`src/rtl/image_mem_loader.sv`:
```
// Byte-stream loader for the frame RAM write port.
// Header (width/height) then row-major pixels from BASE_ADDRESS.
module image_mem_loader #(
  parameter int                ADDR_W       = 18,
  parameter logic [ADDR_W-1:0] BASE_ADDRESS = 'h10,
  parameter int                MAX_PIXELS   = 262128
) (
  input  logic              clk,
  input  logic              rst,
  input  logic              start,
  input  logic [7:0]        in_data,
  input  logic              in_valid,
  output logic              in_ready,
  output logic [ADDR_W-1:0] wraddress,
  output logic [7:0]        data,
  output logic              wren,
  output logic              busy,
  output logic              done,
  output logic              error,
  output logic [ADDR_W-1:0] pixel_count
);

  typedef enum logic [3:0] {
    IDLE, HDR_W_HI, HDR_W_LO, HDR_H_HI, HDR_H_LO,
    CHECK, PIXELS, DONE, ERROR
  } state_e;

  localparam logic [31:0] MaxPix = 32'(MAX_PIXELS);

  state_e            state_q, state_d;
  logic [15:0]       width_q, width_d;
  logic [15:0]       height_q, height_d;
  logic              wren_q, wren_d;
  logic [ADDR_W-1:0] waddr_q, waddr_d;
  logic [7:0]        wdata_q, wdata_d;
  logic              busy_q, busy_d;
  logic              done_q, done_d;
  logic              error_q, error_d;
  logic [ADDR_W-1:0] pcnt_q, pcnt_d;

  logic        accept;
  logic [31:0] total;
  logic [31:0] pcnt_nxt;

  always_comb begin
    in_ready = 1'b0;
    unique case (state_q)
      HDR_W_HI, HDR_W_LO,
      HDR_H_HI, HDR_H_LO,
      PIXELS:  in_ready = 1'b1;
      default: in_ready = 1'b0;
    endcase
  end

  assign accept   = in_valid && in_ready;
  assign total    = 32'(width_q) * 32'(height_q);
  assign pcnt_nxt = 32'(pcnt_q) + 32'd1;

  always_comb begin
    state_d  = state_q;
    width_d  = width_q;
    height_d = height_q;
    wren_d   = 1'b0;
    waddr_d  = waddr_q;
    wdata_d  = wdata_q;
    busy_d   = busy_q;
    done_d   = done_q;
    error_d  = error_q;
    pcnt_d   = pcnt_q;
    unique case (state_q)
      IDLE, DONE, ERROR: begin
        if (start) begin
          state_d = HDR_W_HI;
          busy_d  = 1'b1;
          done_d  = 1'b0;
          error_d = 1'b0;
          pcnt_d  = '0;
        end
      end
      HDR_W_HI: if (accept) begin
        wren_d        = 1'b1;
        waddr_d       = ADDR_W'(0);
        wdata_d       = in_data;
        width_d[15:8] = in_data;
        state_d       = HDR_W_LO;
      end
      HDR_W_LO: if (accept) begin
        wren_d       = 1'b1;
        waddr_d      = ADDR_W'(1);
        wdata_d      = in_data;
        width_d[7:0] = in_data;
        state_d      = HDR_H_HI;
      end
      HDR_H_HI: if (accept) begin
        wren_d         = 1'b1;
        waddr_d        = ADDR_W'(4);
        wdata_d        = in_data;
        height_d[15:8] = in_data;
        state_d        = HDR_H_LO;
      end
      HDR_H_LO: if (accept) begin
        wren_d        = 1'b1;
        waddr_d       = ADDR_W'(5);
        wdata_d       = in_data;
        height_d[7:0] = in_data;
        state_d       = CHECK;
      end
      CHECK: begin
        if (width_q == '0 || height_q == '0 || total > MaxPix) begin
          state_d = ERROR;
          busy_d  = 1'b0;
          error_d = 1'b1;
        end else begin
          state_d = PIXELS;
        end
      end
      PIXELS: if (accept) begin
        wren_d  = 1'b1;
        waddr_d = BASE_ADDRESS + pcnt_q;
        wdata_d = in_data;
        pcnt_d  = pcnt_q + ADDR_W'(1);
        // Last pixel: finish on the accepting edge
        if (pcnt_nxt == total) begin
          state_d = DONE;
          busy_d  = 1'b0;
          done_d  = 1'b1;
        end
      end
      default: state_d = IDLE;
    endcase
  end

  always_ff @(posedge clk or posedge rst) begin
    if (rst) begin
      state_q  <= IDLE;
      width_q  <= '0;
      height_q <= '0;
      wren_q   <= 1'b0;
      waddr_q  <= '0;
      wdata_q  <= '0;
      busy_q   <= 1'b0;
      done_q   <= 1'b0;
      error_q  <= 1'b0;
      pcnt_q   <= '0;
    end else begin
      state_q  <= state_d;
      width_q  <= width_d;
      height_q <= height_d;
      wren_q   <= wren_d;
      waddr_q  <= waddr_d;
      wdata_q  <= wdata_d;
      busy_q   <= busy_d;
      done_q   <= done_d;
      error_q  <= error_d;
      pcnt_q   <= pcnt_d;
    end
  end

  assign wren        = wren_q;
  assign wraddress   = waddr_q;
  assign data        = wdata_q;
  assign busy        = busy_q;
  assign done        = done_q;
  assign error       = error_q;
  assign pixel_count = pcnt_q;

endmodule

```
`config.mk`:
```
export PLATFORM = asap7
export DESIGN_NAME = image_mem_loader
export DESIGN_NICKNAME = d
export VERILOG_FILES = /design/src/rtl/image_mem_loader.sv
export SDC_FILE = /design/constraint.sdc
export NUM_CORES = 1
export LEC_CHECK = 0
export BUFFER_PORTS_ARGS = -buffer_cell BUFx2_ASAP7_75t_R
export CORE_ASPECT_RATIO = 0.9
export CORE_MARGIN = 0.5
export CORE_UTILIZATION = 48
export CORNER = BC
export DETAILED_ROUTE_END_ITERATION = 10
export GPL_ROUTABILITY_DRIVEN = 0
export PLACE_DENSITY = 0.68
export SLEW_MARGIN = 0
export SYNTH_ARGS = -nofsm -noshare
export SYNTH_HDL_FRONTEND = slang
export SYNTH_SLANG_ARGS = --single-unit
```
`constraint.sdc`:
```
# times in ps, capacitances in fF
create_clock -name clk -period 1010 [get_ports clk]
set_input_delay 50.5 -clock clk [delete_from_list [all_inputs] [get_ports clk]]
set_output_delay 50.5 -clock clk [all_outputs]
set_load 5 [all_outputs]
```
==> results.yml, run 1 <==
status:
  status: "completed"
cells_and_area:
  synthToLayoutAreaGrowth_pct: 3.21
  insertedDiodeCount: 0
  layout.core_utilization_pct: 50.5
  post_route_cells_drive_above_1_share_pct: 24.8
  layout.nets: 1990
  layout.cells.non_filler: 1936
  fill_cells: 2229
clock_tree:
  tritoncts_buffers: 9
  tritoncts: "built"
  clk-insertion-delay-late_ps: 44
  maximum_count_of_clock_buffers_along_a_single_path: 2
  tritoncts_num_sinks: 84
  htree_levels: 3
  cts.root.buffer_cell: "BUFx8"
  clock_slew_at_the_register_clock_pins_of_the_worst_setup_and_hold_paths_ps: 14
  cts.repair_timing.setup_buffer_count: 0
  post_cts_hold_buffer_count: 0
  cts.repair.resized: 0
sta:
  timing.final.max_slew_violations: 0
  finClkSkew_ps: 3.10
  fmaxAchievable_mhz: 1270
  tightestPinTransition_ps: 194
  finalCritPeriodShare_pct: 78.3
  final_period_minus_worst_setup_slack_ps: 790
  worst_slew_margin_rel_pct: 39.3
  grt_setup_unrepaired: "false"
  timing.setup.tns_ps: 0
  hold_viol_final: 0
  setup_viol: 0
worst_setup_path:
  timing_worst_setup_path_type: "register to register"
  cpMostUsedCell: "FAx1"
  crit_fanout: 22
  worstSetupStartpointType: "register"
  critical_path_cell_by_cell: "NOR2x1 > FAx1 > XNOR2x2 > NOR2x1 > FAx1 > XOR2x2 > FAx1 > INVx1 > FAx1 > NAND2x1 > AO21x1 > AND4x1 > AND4x1 > AND5x1 > AND5x1 > AND4x1 > AND5x1 > OA21x2 > OA222x2 > NAND3x2"
  critPathRequiredTime_ps: 1046
  worstSetupEndpointType: "register"
  cp_slowest_cell: "DFFASRHQNx1"
  critical_path_arrival_ps: 827
  critPathMaxStageDelay_ps: 111
detailed_routing:
  route.detailed.wl_per_inst_um: 2.03
  wl_m4_um: 465
  m3RoutedLength_um: 1930
  routed_via_density: 7.02
  finalWirelength_um: 3940
  topRoutingLayerUsed: "M6"
  wl_m2_um: 1500
  num_vias: 13600
  detailedRoute.firstIterationViolations: 360
  drc_violations: 0
  drt_pre_antenna_iters: 4
  post_drt_antenna_nets: 0
floorplan:
  top_level_ports: 61
  die-height_um: 20.5
  design.die.area_um2: 463
  initial_utilization_pct: 49.0
  core_outline_area_um2: 413
  die-width_um: 22.6
  num_rows: 71
synth:
  synthFlopType: "DFFASRHQNx1"
  postSynthRegisterBits: 84
  synthesis.area_per_instance_um2: 0.116
  synthesis.yosys.warnings: 1
  synth_cell_types: 42
  seq_area_frac_synth_pct: 15.7
  post_synth_instance_area_um2: 202
  synth_area_leaders: "FAx1, DFFASRHQNx1, NOR2x1, INVx1, XNOR2x2"
  synthDominantCellAreaShare_pct: 19.1
  synth_top_area_cell: "FAx1"
  post-synth-top-count-cell: "INVx1"
  synth_commonest_cells: "INVx1, NOR2x1, FAx1"
  synthArstFlopShare_pct: 100
  synthesis.instances: 1744
global_route:
  wire_length_of_the_first_global_routing_pass_um: 6420
  global_route.overflow_total: 0
  global_route.usage.total_pct: 10.7
  grt_max_degree: 50
  grt_pass1_vias: 12600
placed_design:
  hpwl_um: 3100
  place.detailed.instances: 1920
  port-buffer-count: 60
run:
  timing.max_cap.violations: 0
hold_path:
  min-delay-path-class: "input pin to register"
-- final timing paths --
| path | startpoint | endpoint | slack [ps] | cells past startpoint |
|---|---|---|---|---|
| worst max-delay path | height_q[1] | state_q[1] | 220 | 20 |
| worst min-delay path | in_data[6] | data[6] | 26 | 2 |
| worst max register to register | height_q[1] | state_q[1] | 220 | 20 |
| worst min register to register | error | error | 41 | 1 |
| max in group asynchronous | rst | pixel_count[17] | 862 | 3 |
| min in group asynchronous | rst | data[3] | 27 | 2 |
-- area by class of cell --
type                    count  area [µm²]  share of cell area, %
multi-input cells        1166         145                   69.7
flip-flops and latches     84        31.8                   15.3
inverters                 383        16.8                   8.03
repair buffers             61        4.46                   2.14
well taps                 142        4.14                   1.98
tie cells                  84        3.67                   1.76
clock buffers              12        2.06                  0.985
clock inverters             4       0.379                  0.182
-- logic make-up after synthesis --
logic type                 share of synthesized area, %
adders and majority gates                          20.8
DFF                                                15.7
and+or+nand+nor                                    25.3
xor gates and xnor gates                           12.7
other                                            0.0216
buffers and inverters                              12.3
AOI/OAI and AO/OA                                  13.2
-- metrics by stage --
step / hold slack, ps / instance area [µm²] / worst slack (ps)
4_1_cts: 23.3 / 209 / 221
2_1_floorplan: 37.0 / 206 / 305
3_5_place_dp: 40.5 / 206 / 226
5_1_grt: 23.8 / 209 / 195
6_report: 25.8 / 209 / 220
3_3_place_gp: 40.8 / 206 / 232
-- metal layers --
layer	GRT usage, %	vias to the layer above
M4	2.37	49
M7	0	-
M3	21.1	834
M6	0	0
M5	1.11	4
M2	27.8	7788
M1	-	4921
-- critical path: cells and delay by family (launching register included) --
family / cells / cell delay [ps]
adders and majority gates: 4 / 265
and+or+nand+nor: 10 / 243
DFF: 1 / 111
xor gates and xnor gates: 2 / 67
AOI/OAI and AO/OA: 3 / 66
buffers and inverters: 1 / 22
-- placed cells by master, fill, tap and decap left out, types with 46 or more instances in the layout --
master	n
NOR2x1	273
OA21x2	77
BUFx2	61
AO21x1	50
XOR2x2	60
OR2x2	46
XNOR2x2	92
FAx1	189
INVx1	382
NAND2x1	72
TIEHIx1	84
DFFASRHQNx1	84
-- flip-flops by register name, summed over array words and instances, names as in the netlist --
signal / count
data: 8
height_q: 16
state_q: 4
width_q: 16
wraddress: 18
error: 1
done: 1
pixel_count: 18
wren: 1
busy: 1
Power of run 1 is left out: the tool's default activity adds up to more than one toggle a clock period on the data nets, which glitch-free logic cannot reach.
==> run 2, diff against run 1 <==
==> constraint.sdc (replaced) <==
# times in ps, capacitances in fF
create_clock -name clk -period 790 [get_ports clk]
set_input_delay 39.5 -clock clk [delete_from_list [all_inputs] [get_ports clk]]
set_output_delay 39.5 -clock clk [all_outputs]
set_load 5 [all_outputs]
==> run 2 against run 1 <==
Setup slack worse by 180 ps. Flip-flop and latch count unchanged. Fmax up 5.1%. Wire length down 2.0%. Clock-buffer cell count down 1. Via count up 2.0%. Cell area up 1.9%. First-iteration DRC count up 15%. Global-route usage down 0.17 points. Sequential share of layout area down 0.29 points. Non-clock buffer count up 47.
==> results.yml, run 2 (synthesized netlist as in run 1, its figures left out) <==
cells_and_area:
  post_route_cells_drive_above_1_share_pct: 26.7
  final_common_cell: "INVx1"
  insertedDiodeCount: 0
  fill_cells: 2162
  mostFrequentLayoutCells: "INVx1, NOR2x1, FAx1"
  synthToLayoutAreaGrowth_pct: 5.19
  layout.core_utilization_pct: 51.5
  layout.nets: 2037
floorplan:
  die-height_um: 20.5
  core_outline_area_um2: 413
  top_level_ports: 61
  initial_utilization_pct: 49.0
  num_rows: 71
  design.die.area_um2: 463
  die-width_um: 22.6
sta:
  hold_viol_final: 0
  finalCritPeriodShare_pct: 95.2
  tightestPinTransition_ps: 214
  final_period_minus_worst_setup_slack_ps: 752
  setup_viol: 0
  finClkSkew_ps: 3.49
  timing.setup.tns_ps: 0
  grt_setup_unrepaired: "false"
  worst_slew_margin_rel_pct: 33.3
  timing.final.max_slew_violations: 0
  fmaxAchievable_mhz: 1330
worst_setup_path:
  worstSetupStartpoint: "height_q[1]"
  rr_startpoint: "height_q[1]"
  timing_worst_setup_path_type: "register to register"
  worstSetupStartpointType: "register"
  crit_fanout: 12
  critPathRequiredTime_ps: 825
  critical_path_arrival_ps: 787
  worstSetupEndpointType: "register"
clock_tree:
  cts.repair.resized: 0
  maximum_count_of_clock_buffers_along_a_single_path: 2
  clk-insertion-delay-late_ps: 44
  post_cts_hold_buffer_count: 0
  cts.root.buffer_cell: "BUFx8"
  tritoncts_buffers: 9
  tritoncts_num_sinks: 84
  cts.repair_timing.setup_buffer_count: 0
  htree_levels: 3
  tritoncts: "built"
  clock_slew_at_the_register_clock_pins_of_the_worst_setup_and_hold_paths_ps: 14
placed_design:
  port-buffer-count: 60
  hpwl_um: 3180
detailed_routing:
  route.detailed.wl_per_inst_um: 1.95
  detailedRoute.firstIterationViolations: 414
  drt_pre_antenna_iters: 4
  num_vias: 13900
  drc_violations: 0
  routed_via_density: 6.99
  post_drt_antenna_nets: 0
  finalWirelength_um: 3860
global_route:
  grt_max_degree: 63
  wire_length_of_the_first_global_routing_pass_um: 6420
  global_route.usage.total_pct: 10.6
  grt_pass1_vias: 13000
  global_route.overflow_total: 0
run:
  timing.max_cap.violations: 0
status:
  status: "completed"
hold_path:
  min-delay-path-class: "input pin to async pin"
-- run 2: changes by cell type in the layout (fill, tap and decap cells not counted), sizes merged --
cell,delta
BUF,+46
INV,+1
-- run 2: critical path, cell delays in order, from the launching register on --
cell and delay [ps]:
DFFASRHQNx1 81, NOR2x1 27, FAx1 56, XNOR2x2 35, NOR2x1 13, FAx1 50
XOR2x2 31, FAx1 77, INVx1 22, FAx1 83, AND3x1 27, OA211x2 23
AOI21x1 10, AND4x1 24, AND5x1 30, AND5x1 31, AND4x1 26, AND5x1 34
OA21x2 21, OA222x2 30, NAND3x2 8
-- run 2: per-layer routing --
layer | vias up | track usage (%) | wire length (µm)
M7 | - | 0 | 0
M1 | 5017 | - | -
M3 | 824 | 21.0 | 1930
M6 | 0 | 0 | 5
M4 | 48 | 2.30 | 387
M5 | 2 | 0.977 | 42
M2 | 7974 | 27.2 | 1500
-- run 2: layout make-up --
cell class,instances,area [µm²],share of cell area [%]
Clock buffer,11,1.72,0.809
Sequential cell,84,31.8,15.0
Clock inverter,5,0.437,0.206
Tie cell,84,3.67,1.73
Timing Repair Buffer,108,8.75,4.11
Inverter,383,16.8,7.88
Tap cell,142,4.14,1.95
Multi-Input combinational cell,1166,145,68.4
-- run 2: through the flow --
stage	hold slack (ps)	area [µm²]	setup WS [ps]	std cells
finish	7.84	213	37.8	1983
global route	8.22	213	4.16	1983
CTS	6.42	213	40.8	1983
detailed placement	40.8	211	46.0	1967
global placement	41.1	211	53.0	1967
floorplan	37.0	206	85.2	1827
-- run 2: path summary, 6_finish.rpt --
check	end	slack (ps)	cells past startpoint
min in group clk	data[6]	16	2
worst max register to register	state_q[1]	38	20
worst min-delay path	data[1]	8	2
worst min register to register	error	41	1
max in group asynchronous	done	661	3
worst max-delay path	state_q[1]	38	20
Power of run 2 is left out for the same reason.
==> run 3, diff against run 2 <==
--- a/config.mk
+++ b/config.mk
@@ -6,13 +6,15 @@
 export NUM_CORES = 1
 export LEC_CHECK = 0
 export BUFFER_PORTS_ARGS = -buffer_cell BUFx2_ASAP7_75t_R
+export CELL_PAD_IN_SITES_DETAIL_PLACEMENT = 1
+export CELL_PAD_IN_SITES_GLOBAL_PLACEMENT = 1
 export CORE_ASPECT_RATIO = 0.9
 export CORE_MARGIN = 0.5
 export CORE_UTILIZATION = 48
 export CORNER = BC
 export DETAILED_ROUTE_END_ITERATION = 10
 export GPL_ROUTABILITY_DRIVEN = 0
-export PLACE_DENSITY = 0.68
+export PLACE_DENSITY = 0.82
 export SLEW_MARGIN = 0
 export SYNTH_ARGS = -nofsm -noshare
 export SYNTH_HDL_FRONTEND = slang
==> run 3 against run 2 <==
First-iteration DRC count shrank 29%. Critical path type unchanged. Worst hold slack gained 2.4 ps. Setup slack lost 3.3 ps. Via count grew 0.49%. Critical endpoint unchanged. Sequential share of layout area is essentially flat. Non-clock buffer count grew 4. Cell area grew 0.22%. Global-route usage grew 1.1 points. Clock-buffer cell count is the same. Clock skew shrank 0.80 ps. Fmax shrank 0.44%. Final cell count grew 0.20%.
==> results.yml, run 3 (synthesized netlist as in run 1, its figures left out) <==
sta:
  finClkSkew_ps: 2.69
  timing.setup.tns_ps: 0
  grt_setup_unrepaired: "false"
  worst_slew_margin_rel_pct: 36.4
  final_period_minus_worst_setup_slack_ps: 756
  hold_viol_final: 0
  timing.final.max_slew_violations: 0
  postLayoutSetupSlackWorst_ps: 34.4
  finalCritPeriodShare_pct: 95.6
  tightestPinTransition_ps: 204
  fmaxAchievable_mhz: 1320
  setup_viol: 0
worst_setup_path:
  r2r_setup_slack_ps: 34
  critPathRequiredTime_ps: 826
  cpMostUsedCell: "FAx1"
  critPathMaxStageDelay_ps: 87
  critical_path_arrival_ps: 791
  worstSetupEndpointType: "register"
  worstSetupStartpointType: "register"
  destination_of_the_worst_register_to_register_timing_path: "state_q[1]"
  r2r.worst_path.cells: 22
  crit_fanout: 13
  timing_worst_setup_path_type: "register to register"
  rr_startpoint: "height_q[5]"
  total_buffers_and_inverters_traversed_by_the_critical_path: 3
  critPathTopFamily: "simple AND/OR/NAND/NOR gates"
  critical_path_cell_by_cell: "NOR2x1 > FAx1 > INVx1 > FAx1 > OR3x1 > INVx1 > OR2x2 > XOR2x2 > FAx1 > INVx1 > FAx1 > NAND2x1 > AO21x1 > AND4x1 > AND4x1 > AND5x1 > AND5x1 > AND4x1 > AND5x1 > OA21x2 > OA222x2 > NAND3x2"
  cp_slowest_cell: "FAx1"
global_route:
  global_route.usage.total_pct: 11.6
  grt_max_degree: 61
  wire_length_of_the_first_global_routing_pass_um: 6990
  grt_pass1_vias: 13700
  global_route.overflow_total: 0
floorplan:
  initial_utilization_pct: 49.0
  design.die.area_um2: 463
  core_outline_area_um2: 413
  die-height_um: 20.5
  num_rows: 71
  die-width_um: 22.6
  top_level_ports: 61
detailed_routing:
  route.detailed.wl_per_inst_um: 2.15
  detailedRoute.firstIterationViolations: 296
  routed_via_density: 7.01
  drc_violations: 0
  post_drt_antenna_nets: 0
  num_vias: 13900
  drt_pre_antenna_iters: 4
  finalWirelength_um: 4270
placed_design:
  port-buffer-count: 60
  dpl_worst_slack_ps: 43.8
  hpwl_um: 3550
clock_tree:
  post_cts_hold_buffer_count: 0
  cts.repair.resized: 0
  clock_slew_at_the_register_clock_pins_of_the_worst_setup_and_hold_paths_ps: 14
  cts.root.buffer_cell: "BUFx8"
  tritoncts_num_sinks: 84
  tritoncts_buffers: 9
  tritoncts: "built"
  maximum_count_of_clock_buffers_along_a_single_path: 2
  clk-insertion-delay-late_ps: 44
  htree_levels: 3
  cts.repair_timing.setup_buffer_count: 0
cells_and_area:
  final_common_cell: "INVx1"
  mostFrequentLayoutCells: "INVx1, NOR2x1, FAx1"
  layout.nets: 2041
  synthToLayoutAreaGrowth_pct: 5.42
  insertedDiodeCount: 0
  post_route_cells_drive_above_1_share_pct: 26.9
status:
  status: "completed"
hold_path:
  min-delay-path-class: "input pin to async pin"
run:
  timing.max_cap.violations: 0
==> run 3: worst max path at each step <==
stage | from | endpoint | slack [ps] | cells after the start
detailed placement | width_q[7] | state_q[1] | 44 | 22
global placement | width_q[2] | state_q[1] | 58 | 25
finish | height_q[5] | state_q[1] | 34 | 22
floorplan | height_q[1] | state_q[1] | 85 | 26
CTS | width_q[7] | state_q[1] | 40 | 22
global route | height_q[5] | state_q[1] | 9 | 22
==> run 3: routing by layer <==
metal	track usage, %	wire [µm]
M2	28.6	1610
M3	24.4	2210
M4	2.44	416
M5	1.10	43
M6	0	0
M7	0	0
==> run 3: cell type report <==
class / count / area [µm²]
Tap cell: 142 / 4.14
Timing Repair Buffer: 112 / 9.21
Tie cell: 84 / 3.67
Fill cell: 3011 / 200
Sequential cell: 84 / 31.8
Multi-Input combinational cell: 1166 / 145
Inverter: 383 / 16.8
Clock inverter: 5 / 0.437
Clock buffer: 11 / 1.72
==> run 3: per-stage QoR <==
stage                     std cells  util [%]  area, µm²  hold slack [ps]
final                          1987      51.6        213             10.2
after CTS                      1987      51.6        213             9.07
after detailed placement       1971      51.1        211             41.8
after floorplan                1827         -        206             37.0
after global routing           1987      51.6        213             11.3
after global placement         1971      51.1        211             40.7
==> run 3: worst reg2reg max path, stage by stage (launching register included) <==
cell and delay, ps:
DFFASRHQNx1 84, NOR2x1 29, FAx1 34, INVx1 16, FAx1 44, OR3x1 27
INVx1 13, OR2x2 21, XOR2x2 21, FAx1 79, INVx1 25, FAx1 87
NAND2x1 28, AO21x1 16, AND4x1 22, AND4x1 23, AND5x1 29, AND5x1 32
AND4x1 26, AND5x1 35, OA21x2 22, OA222x2 30, NAND3x2 8
Power of run 3 is left out for the same reason.
